## src/rtl/uart_pkg.sv

```systemverilog
// uart_pkg: shared types and constants for the UART receive buffer.
//   UART_DATA_W      - width of a received data byte
//   uart_rx_entry_t  - one FIFO entry: framing-error flag plus data byte
//   FERR_CNT_MAX     - saturation value of the framing-error counter
//   sat_inc()        - saturating increment for the framing-error counter
package uart_pkg;

    localparam int UART_DATA_W = 8;

    typedef struct packed {
        logic                   ferr;
        logic [UART_DATA_W-1:0] data;
    } uart_rx_entry_t;

    localparam logic [7:0] FERR_CNT_MAX = 8'hFF;

    function automatic logic [7:0] sat_inc(input logic [7:0] value);
        return (value == FERR_CNT_MAX) ? value : value + 8'd1;
    endfunction

endpackage

```

## src/rtl/uart_fifo_mem.sv

```systemverilog
// uart_fifo_mem: DEPTH x 9-bit entry storage for the receive FIFO.
//   clk    - system clock
//   we     - write enable
//   waddr  - write address
//   wdata  - entry to write
//   raddr  - read address
//   rdata  - entry at raddr, read combinationally so the head falls through
// Storage has no reset; the owner qualifies rdata with its own valid flag.
module uart_fifo_mem
    import uart_pkg::*;
#(
    parameter int DEPTH  = 16,
    parameter int ADDR_W = 4
) (
    input  logic                  clk,
    input  logic                  we,
    input  logic [ADDR_W-1:0]     waddr,
    input  uart_rx_entry_t        wdata,
    input  logic [ADDR_W-1:0]     raddr,
    output uart_rx_entry_t        rdata
);

    uart_rx_entry_t mem_reg [DEPTH];

    always_ff @(posedge clk) begin
        if (we) begin
            mem_reg[waddr] <= wdata;
        end
    end

    assign rdata = mem_reg[raddr];

endmodule

```

## src/rtl/uart_rx_fifo.sv

```systemverilog
// uart_rx_fifo: receive-side byte buffer behind a UART receiver.
// A one-deep capture stage holds the byte for one cycle so the stop-bit
// sample (which arrives a cycle after rx_done) can be attached as a framing
// error flag; the completed entry is then queued in a first-word-fall-through
// FIFO popped with valid/ready.
//   clk, reset     - clock and synchronous active-high reset
//   i_rx_done      - frame-complete pulse, i_rx_data valid in the same cycle
//   i_rx_data      - received byte
//   i_rx_stop_bit  - stop-bit sample, valid the cycle after i_rx_done
//   i_ready        - consumer accepts the head entry
//   i_clr          - clears o_overrun and o_ferr_cnt
//   o_valid        - FIFO non-empty
//   o_data         - head byte (0 when empty)
//   o_frame_err    - head entry had stop bit 0 (0 when empty)
//   o_count        - occupancy 0..DEPTH
//   o_full         - occupancy == DEPTH
//   o_overrun      - sticky: a frame was dropped on a full FIFO
//   o_ferr_cnt     - saturating count of frames with a bad stop bit
module uart_rx_fifo
    import uart_pkg::*;
#(
    parameter int DEPTH  = 16,
    parameter int ADDR_W = 4
) (
    input  logic              clk,
    input  logic              reset,
    input  logic              i_rx_done,
    input  logic [7:0]        i_rx_data,
    input  logic              i_rx_stop_bit,
    input  logic              i_ready,
    input  logic              i_clr,
    output logic              o_valid,
    output logic [7:0]        o_data,
    output logic              o_frame_err,
    output logic [ADDR_W:0]   o_count,
    output logic              o_full,
    output logic              o_overrun,
    output logic [7:0]        o_ferr_cnt
);

    localparam logic [ADDR_W:0] COUNT_FULL = (ADDR_W+1)'(DEPTH);

    logic                   stage_vld_reg;
    logic [7:0]             stage_data_reg;
    logic [ADDR_W-1:0]      wr_ptr_reg;
    logic [ADDR_W-1:0]      rd_ptr_reg;
    logic [ADDR_W:0]        count_reg;
    logic [ADDR_W:0]        count_next;
    logic                   overrun_reg;
    logic                   overrun_next;
    logic [7:0]             ferr_cnt_reg;
    logic [7:0]             ferr_cnt_next;

    uart_rx_entry_t         wr_entry;
    uart_rx_entry_t         rd_entry;
    logic                   commit;
    logic                   pop;
    logic                   has_room;
    logic                   wr_en;
    logic                   drop;

    // The stage is committed in the cycle after capture, which is exactly
    // when the stop-bit sample is valid.
    assign commit   = stage_vld_reg;
    assign wr_entry = '{ferr: ~i_rx_stop_bit, data: stage_data_reg};

    assign pop      = o_valid && i_ready;
    // A pop in the same cycle frees the slot the write needs.
    assign has_room = (count_reg < COUNT_FULL) || pop;
    assign wr_en    = commit && has_room;
    assign drop     = commit && !has_room;

    always_comb begin
        count_next = count_reg;
        case ({wr_en, pop})
            2'b10:   count_next = count_reg + (ADDR_W+1)'(1);
            2'b01:   count_next = count_reg - (ADDR_W+1)'(1);
            default: count_next = count_reg;
        endcase
    end

    // Set/increment events take priority over a simultaneous clear.
    always_comb begin
        overrun_next = overrun_reg;
        if (drop) begin
            overrun_next = 1'b1;
        end else if (i_clr) begin
            overrun_next = 1'b0;
        end
    end

    always_comb begin
        ferr_cnt_next = ferr_cnt_reg;
        if (commit && wr_entry.ferr) begin
            ferr_cnt_next = i_clr ? 8'd1 : sat_inc(ferr_cnt_reg);
        end else if (i_clr) begin
            ferr_cnt_next = 8'd0;
        end
    end

    always_ff @(posedge clk) begin
        if (reset) begin
            stage_vld_reg  <= 1'b0;
            stage_data_reg <= 8'd0;
            wr_ptr_reg     <= '0;
            rd_ptr_reg     <= '0;
            count_reg      <= '0;
            overrun_reg    <= 1'b0;
            ferr_cnt_reg   <= 8'd0;
        end else begin
            stage_vld_reg <= i_rx_done;
            if (i_rx_done) begin
                stage_data_reg <= i_rx_data;
            end
            if (wr_en) begin
                wr_ptr_reg <= wr_ptr_reg + ADDR_W'(1);
            end
            if (pop) begin
                rd_ptr_reg <= rd_ptr_reg + ADDR_W'(1);
            end
            count_reg    <= count_next;
            overrun_reg  <= overrun_next;
            ferr_cnt_reg <= ferr_cnt_next;
        end
    end

    // Write is gated by reset so an entry committing during reset is lost.
    uart_fifo_mem #(
        .DEPTH  (DEPTH),
        .ADDR_W (ADDR_W)
    ) u_mem (
        .clk   (clk),
        .we    (wr_en && !reset),
        .waddr (wr_ptr_reg),
        .wdata (wr_entry),
        .raddr (rd_ptr_reg),
        .rdata (rd_entry)
    );

    assign o_valid     = (count_reg != '0);
    assign o_data      = o_valid ? rd_entry.data : 8'd0;
    assign o_frame_err = o_valid && rd_entry.ferr;
    assign o_count     = count_reg;
    assign o_full      = (count_reg == COUNT_FULL);
    assign o_overrun   = overrun_reg;
    assign o_ferr_cnt  = ferr_cnt_reg;

endmodule

```

## config.mk

```make
export PLATFORM = ihp-sg13g2
export DESIGN_NAME = uart_rx_fifo
export DESIGN_NICKNAME = d
export VERILOG_FILES = /design/src/rtl/uart_pkg.sv /design/src/rtl/uart_fifo_mem.sv /design/src/rtl/uart_rx_fifo.sv
export SDC_FILE = /design/constraint.sdc
export NUM_CORES = 1
export LEC_CHECK = 0
export BUFFER_PORTS_ARGS = -buffer_cell sg13g2_buf_4
export CORE_AREA = 24 24 179 182
export DETAILED_ROUTE_END_ITERATION = 10
export DIE_AREA = 0 0 203 206
export PLACE_DENSITY = 0.86
export SLEW_MARGIN = 20
export SYNTH_ARGS = -nofsm -noshare
export SYNTH_HDL_FRONTEND = slang
export SYNTH_HIERARCHICAL = 1
export SYNTH_SLANG_ARGS = --single-unit
```

## constraint.sdc

```tcl
create_clock -name clk -period 2.9 [get_ports clk]
set_input_delay 0.58 -clock clk [delete_from_list [all_inputs] [get_ports clk]]
set_output_delay 0.58 -clock clk [all_outputs]
set_load 0.05 [all_outputs]
```

==> flow_summary.toml, run 1 <==
[min_path]
hp-start = "u_mem/mem_reg[3][3]"
whs_path_depth = 1
hp-class = "flip-flop to flip-flop"
hold_path_end = "u_mem/mem_reg[3][3]"

[pwr]
power.ir.vdd_worst_mv = 3.97
leakagePower_nw = 488
power-per-cell-area_nw_per_um2 = 330

[clock_tree]
cts.path.max_buffers = 3
cts_buffers = 49
cts.clk_slew.worst_paths_ns = 0.03
postCtsSetupRepairBufs = 0
cts_max_level = 5
cts_resized = 0
clk-insertion-delay-late_ns = 0.37
cts.sinks = 175
ctsHoldBuffers = 0
cts_tree = "built"
cts-root-buf = "buf_8"

[floorplan]
die-area_um2 = 41800
die_w_um = 203
core-area_um2 = 24000
rows = 41
start_util_pct = 63.9
die_h_um = 206
tap-cell-count = 0
io_pins = 39

[critical_path]
reg2reg_to = "u_mem/mem_reg[10][6]"
path_class = "flip-flop to output port"
worstSetupStartpointType = "flip-flop"
worst_ep_required_time_ns = 2.32
endpoint_kind = "output port"
crit_arrival_ns = 1.97
rrSetupSlack_ns = 1.14
reg2reg_from = "o_count[4]"
ff2ff_path_depth = 7
worstPathMaxFanout = 8

[global_route]
grt_max_degree = 17
antenna_found_initial = 0
grt_pass1_vias = 5909
grt_pass1_wl_mm = 42.1
grt_overflow_total = 0
grtUsageTotal_pct = 8.77

[detailed_routing]
viasPerCell = 6.19
post_drt_wl_per_cell_um = 30.0
wirelength_metal2_mm = 14.8
drt_iter0_drc = 335
dr.pass1.iters = 5
metal3_length_mm = 11.5
routed_wl_mm = 27.1
final_antenna_net_count = 0
vias = 5609
dr_wl_metal4_um = 790
drc_errors = 0

[yosys]
synthCells = 620
synth.ff_latch_count = 175
synth_top_cell_by_area = "dfrbpq_1"
ys_types = 35
syn_avg_cell_area_um2 = 24.7
synth.yosys.seq_area_share_pct = 56.0
syn_area_um2 = 15300
synthTopCellsByArea = "dfrbpq_1 (56%), mux2_1 (15%), mux4_1 (9.0%)"
synth_warnings = 4
ys_dominant_reg_cell = "dfrbpq_1"
synth_top_area_share_pct = 56.0

[sta]
fin_crit_sh_pct = 88.1
worst_pin_slew_ns = 0.416
hold_viol = 0
fmax_ghz = 0.392
grt_setup_unrepaired = "false"
slew_headroom_pct = 83.4
setup_slack_ns = 0.346
drv_fanout = 1
fin_crit_ns = 2.55
slew_viol_final = 0
setup-violations-final = 0
fin_skew_ns = 0.00641
tns_ns = 0

[run_status]
violations = "max-fanout violations"
status = "finished with violations"

[finish]
mostFrequentLayoutCells = "dfrbpq_1 (175), tiehi (175), mux2_1 (127)"
area_delta_synth_final_pct = 20.4
finalNetCount = 907
diodes = 0
largest_reg_flops = 144
drive_above_1_share_pct = 12.5

[run]
maxCapViolations = 0

[placed_design]
post-dp-hpwl_mm = 19.5
preCtsSetupSlack_ns = 0.731
gp_congestion = 0.509
portBuffers = 38
final cells by class:
type	instances	area [µm²]
Tie cell	175	1270
Sequential cell	175	8570
Clock inverter	15	81.6
Timing Repair Buffer	107	1060
Clock buffer	49	1500
Multi-Input combinational cell	377	5910
Inverter	8	43.5
Fill cell	858	5520
layer usage:
metal / track usage, % / part of all wire, % / vias up
Metal4: 0.160 / 2.9 / 2
Metal1: - / - / 2799
Metal2: 22.9 / 55 / 2656
Metal3: 13.2 / 42 / 152
Metal5: 0 / 0.059 / -
cell usage after synthesis, drive strengths merged (3+ instances only):
cell    number
xor2         5
nor3        11
and4         5
mux2       145
nand3b       3
nand2       26
nand2b      13
nand3       12
buf         58
or3          4
nand4        3
and2         4
o21ai       11
inv          8
nor2        28
mux4        36
a21oi       19
a22oi       20
nor2b       20
dfrbpq     175
nor4         4
worst max path at each step:
| stage | start | end | depth (start not counted) |
|---|---|---|---|
| 3_5_place_dp | i_ready | u_mem/mem_reg[10][3] | 8 |
| 3_3_place_gp | rd_ptr_reg[2] | o_data[5] | 7 |
| 2_1_floorplan | rd_ptr_reg[0] | o_data[1] | 6 |
| 4_1_cts | rd_ptr_reg[2] | o_data[5] | 7 |
| 6_report | rd_ptr_reg[2] | o_data[5] | 7 |
| 5_1_grt | rd_ptr_reg[2] | o_data[5] | 7 |
per-stage QoR:
| stage | total power, mW | std cells | util, % | cell area [µm²] | hold WS, ns |
|---|---|---|---|---|---|
| after floorplan | 3.61 | 793 | - | 16600 | 0.280 |
| after global placement | 3.66 | 842 | 70.3 | 16800 | 0.308 |
| after detailed placement | 3.67 | 842 | 70.3 | 16800 | 0.309 |
| after CTS | 6.10 | 906 | 77.0 | 18400 | 0.318 |
| after global routing | 6.24 | 906 | 77.0 | 18400 | 0.327 |
| final | 6.09 | 906 | 77.0 | 18400 | 0.317 |
where the power goes:
part | total, mW | switching (mW) | internal (mW)
combinational | 0.277 | 0.142 | 0.134
sequential | 3.38 | 0.0288 | 3.35
clock | 2.44 | 0.784 | 1.65
kinds of logic after synthesis:
logic type / Yosys count / synth area share, %
compound gates: 53 / 3.46
buf+inv: 66 / 5.33
other cells: 2 / 0.0948
simple gates: 137 / 8.19
flops: 175 / 56.0
xor+xnor: 6 / 0.569
mux: 181 / 26.4
worst max-delay path, stage by stage, from the launching register on:
cell	delay, ns
dfrbpq_1	0.36
buf_2	0.30
buf_1	0.25
mux4_1	0.30
a22oi_1	0.12
nand2_1	0.08
nor2b_1	0.09
buf_4	0.11
Note: power is estimated with default switching activity, not from simulation.
==> inputs of run 2 (changes only) <==
Settings changed: CELL_PAD_IN_SITES_DETAIL_PLACEMENT set to 2, CELL_PAD_IN_SITES_GLOBAL_PLACEMENT set to 2, CORE_AREA 24 24 179 182 to 24 24 202 205, DIE_AREA 0 0 203 206 to 0 0 226 229, PLACE_DENSITY 0.86 to unset, PLACE_DENSITY_LB_ADDON set to 0.1.
==> flow_summary.toml, run 2 (synthesized netlist as in run 1, its figures left out) <==
[run_status]
status = "finished with violations"
violations = "max-fanout violations"

[clock_tree]
cts_tree = "built"
postCtsSetupRepairBufs = 0
cts.clk_slew.worst_paths_ns = 0.03
clk-insertion-delay-late_ns = 0.38
cts_resized = 0
cts-root-buf = "buf_8"
cts.sinks = 175
ctsHoldBuffers = 0
cts_buffers = 49
cts.path.max_buffers = 3
cts_max_level = 5

[sta]
setup_slack_ns = 0.368
drv_fanout = 1
fin_skew_ns = 0.00971
tns_ns = 0
slew_headroom_pct = 79.2
setup-violations-final = 0
hold_ws_ns = 0.318
slew_viol_final = 0
worst_pin_slew_ns = 0.523
fmax_ghz = 0.395
grt_setup_unrepaired = "false"
hold_viol = 0
fin_crit_sh_pct = 87.3
fin_crit_ns = 2.53

[floorplan]
io_pins = 39
die_h_um = 229
rows = 47
core-area_um2 = 31600
tap-cell-count = 0
die_w_um = 226
die-area_um2 = 51800
start_util_pct = 48.5

[run]
maxCapViolations = 0

[pwr]
power.total_mw = 6.12
power.ir.vdd_worst_mv = 5.94
power-per-cell-area_nw_per_um2 = 333
leakagePower_nw = 922

[detailed_routing]
drt_iter0_drc = 211
post_drt_wl_per_cell_um = 35.4
final_antenna_net_count = 0
viasPerCell = 6.05
vias = 5453
dr.pass1.iters = 4
routed_wl_mm = 31.9
drc_errors = 0

[critical_path]
critPathLaunch = "rd_ptr_reg[2]"
path_class = "flip-flop to output port"
crit_arrival_ns = 1.95
worstSetupStartpointType = "flip-flop"
worstPathMaxFanout = 8
worst_ep_required_time_ns = 2.32
reg2reg_from = "o_count[4]"
endpoint_kind = "output port"

[finish]
area_delta_synth_final_pct = 20.2
multiInputGateArea_um2 = 5910
finalNetCount = 902
nFillCells = 1739
diodes = 0
final_area_um2 = 18400
largest_reg_flops = 144
drive_above_1_share_pct = 12.5
ff_latch_area_um2 = 8570
mostFrequentLayoutCells = "dfrbpq_1 (175), tiehi (175), mux2_1 (127)"

[placed_design]
gp_congestion = 0.502
preCtsSetupSlack_ns = 0.676
place_area_um2 = 16800
portBuffers = 38
post-dp-hpwl_mm = 22.1

[global_route]
grt_pass1_vias = 6261
grt_max_degree = 17
antenna_found_initial = 0
grt_overflow_total = 0
grtUsageTotal_pct = 8.43
grt_pass1_wl_mm = 48.8

[min_path]
hp-start = "u_mem/mem_reg[1][2]"
hp-class = "flip-flop to flip-flop"
run 2: cell count changes in the layout (fill, tap and decap cells not counted):
| cell | change |
|---|---|
| buf_1 | -5 |
run 2: per-stage QoR:
| stage | instances | util (%) |
|---|---|---|
| final | 901 | 58.3 |
| after global routing | 901 | 58.3 |
| after CTS | 901 | 58.3 |
| after detailed placement | 837 | 53.3 |
| after global placement | 837 | 53.3 |
| after floorplan | 793 | - |
run 2: layout make-up:
type | instances | area share (%)
clock inverters | 15 | 0.444
flip-flops and latches | 175 | 46.6
clock buffers | 49 | 8.18
multi-input cells | 377 | 32.1
repair buffers | 102 | 5.54
inverters | 8 | 0.237
tie cells | 175 | 6.90
run 2: power breakdown:
group,switching [mW],internal (mW)
registers,0.0295,3.35
clock network,0.807,1.65
logic,0.150,0.134
run 2: worst paths after layout:
check                        endpoint  slack, ns  cells past startpoint
setup / recovery            o_data[7]       0.37                      7
hold / removal    u_mem/mem_reg[1][2]       0.32                      1
setup reg to reg  u_mem/mem_reg[7][1]       1.05                      7
hold reg to reg   u_mem/mem_reg[1][2]       0.32                      1
run 2: layer usage:
| metal | global-route usage, % | wire, µm | part of all wire (%) | vias to the layer above |
|---|---|---|---|---|
| Metal1 | - | - | - | 2781 |
| Metal2 | 22.2 | 18300 | 57 | 2617 |
| Metal3 | 12.5 | 13100 | 41 | 55 |
| Metal4 | 0.154 | 476 | 1.5 | 0 |
| Metal5 | 0 | 0 | 0 | - |
run 2: worst max-delay path, stage by stage (launching register included):
cell and delay [ns]:
dfrbpq_1 0.33, buf_1 0.26, buf_1 0.31, mux4_1 0.22
a22oi_1 0.13, nand2_1 0.12, nor2b_1 0.10, buf_4 0.11
==> inputs of run 3 (changes only) <==
Settings changed: REMOVE_ABC_BUFFERS set to 1.
==> flow_summary.toml, run 3 (synthesized netlist as in run 1, its figures left out) <==
[run_status]
status = "finished with violations"
violations = "max-fanout violations"

[sta]
fin_crit_ns = 2.55
drv_fanout = 1
setup-violations-final = 0
worst_pin_slew_ns = 0.394
tns_ns = 0
slew_headroom_pct = 84.3
slew_viol_final = 0
hold_viol = 0
fmax_ghz = 0.393
fin_skew_ns = 0.0149
fin_crit_sh_pct = 87.8
grt_setup_unrepaired = "false"

[pwr]
power-per-cell-area_nw_per_um2 = 332
leakagePower_nw = 923
power.ir.vdd_worst_mv = 4.92
seqPwrFrac_pct = 55.2
netSwitchingFraction_pct = 16.1
p_sw_mw = 0.986
power.internal_mw = 5.13
p_comb_share_pct = 4.7
pwr-share-clk_pct = 40.1

[finish]
final_area_um2 = 18400
multiInputGateArea_um2 = 5910
diodes = 0
ff_latch_area_um2 = 8570
nFillCells = 1724
largest_reg_flops = 144
finalNetCount = 904
area_delta_synth_final_pct = 20.3
mostFrequentLayoutCells = "dfrbpq_1 (175), tiehi (175), mux2_1 (127)"
drive_above_1_share_pct = 12.6

[clock_tree]
ctsHoldBuffers = 0
clk-insertion-delay-late_ns = 0.38
cts_max_level = 5
cts-root-buf = "buf_8"
cts_tree = "built"
cts.path.max_buffers = 3
cts.clk_slew.worst_paths_ns = 0.03
cts_buffers = 49
postCtsSetupRepairBufs = 0
cts.sinks = 175
cts_resized = 0

[detailed_routing]
final_antenna_net_count = 0
drt_iter0_drc = 189
vias = 5447
wirelength_metal2_mm = 18.9
post_drt_wl_per_cell_um = 35.8
viasPerCell = 6.03
routed_wl_mm = 32.4
top_layer_used = "Metal4"
dr.pass1.iters = 4
metal3_length_mm = 13.1
drc_errors = 0
dr_wl_metal4_um = 339

[global_route]
grt_max_degree = 17
grt_pass1_vias = 6235
grt_pass1_wl_mm = 49.4
grt_overflow_total = 0
antenna_found_initial = 0
grtUsageTotal_pct = 8.54

[critical_path]
path_common_cell = "buf_1"
worst_ep_required_time_ns = 2.32
path_cells = "buf_1 > buf_1 > mux4_1 > a22oi_1 > nand2_1 > nor2b_1 > buf_4"
path_class = "flip-flop to output port"
max_stage_delay_ns = 0.38
crit_arrival_ns = 1.97
critPathLaunch = "rd_ptr_reg[2]"
crit_family = "buffers and inverters"
endpoint_kind = "output port"
worstPathMaxFanout = 8
cp_num_buf_inv = 3
cp_slowest_cell = "dfrbpq_1"
worstSetupStartpointType = "flip-flop"
reg2reg_from = "o_count[4]"

[placed_design]
gp_congestion = 0.499
post-dp-hpwl_mm = 22.6
portBuffers = 38
place_area_um2 = 16800

[floorplan]
rows = 47
start_util_pct = 48.5
die_h_um = 229
die_w_um = 226
core-area_um2 = 31600
die-area_um2 = 51800
io_pins = 39
tap-cell-count = 0

[min_path]
hp-class = "flip-flop to flip-flop"
hp-start = "u_mem/mem_reg[15][6]"

[run]
maxCapViolations = 0
-- run 3: layout make-up --
| class | instances | area share (%) |
|---|---|---|
| clock buffer | 49 | 8.17 |
| clock inverter | 15 | 0.443 |
| inverter | 8 | 0.236 |
| multi-input combinational | 377 | 32.1 |
| sequential | 175 | 46.5 |
| tie | 175 | 6.90 |
| timing repair buffer | 104 | 5.65 |
-- run 3: through the flow --
stage               power (mW)  setup slack (ns)  hold WS, ns  utilization (%)  cells
floorplan                 3.59             0.446        0.299                -    735
global placement          3.67             0.684        0.308             53.4    839
detailed placement        3.68             0.635        0.310             53.4    839
CTS                       6.13             0.322        0.320             58.4    903
global route              6.28             0.167        0.291             58.4    903
finish                    6.12             0.353        0.317             58.4    903
-- run 3: power by group through the flow --
stage	Sequential (mW)	Clock (mW)	Combinational, mW
after floorplan	3.41	0	0.176
final	3.38	2.46	0.286
after detailed placement	3.41	0	0.276
after global routing	3.38	2.58	0.312
after global placement	3.40	0	0.268
after CTS	3.38	2.47	0.281
-- run 3: path summary, 6_finish.rpt --
check	endpoint	cells after the start	slack, ns
setup / recovery	o_data[3]	7	0.35
hold / removal	u_mem/mem_reg[15][6]	1	0.32
setup reg to reg	u_mem/mem_reg[10][6]	7	0.95
hold reg to reg	u_mem/mem_reg[15][6]	1	0.32
-- run 3: routing by layer --
metal / up-vias / track usage [%]
Metal1: 2796 / -
Metal2: 2604 / 22.9
Metal3: 47 / 12.5
Metal4: 0 / 0.0515
Metal5: - / 0
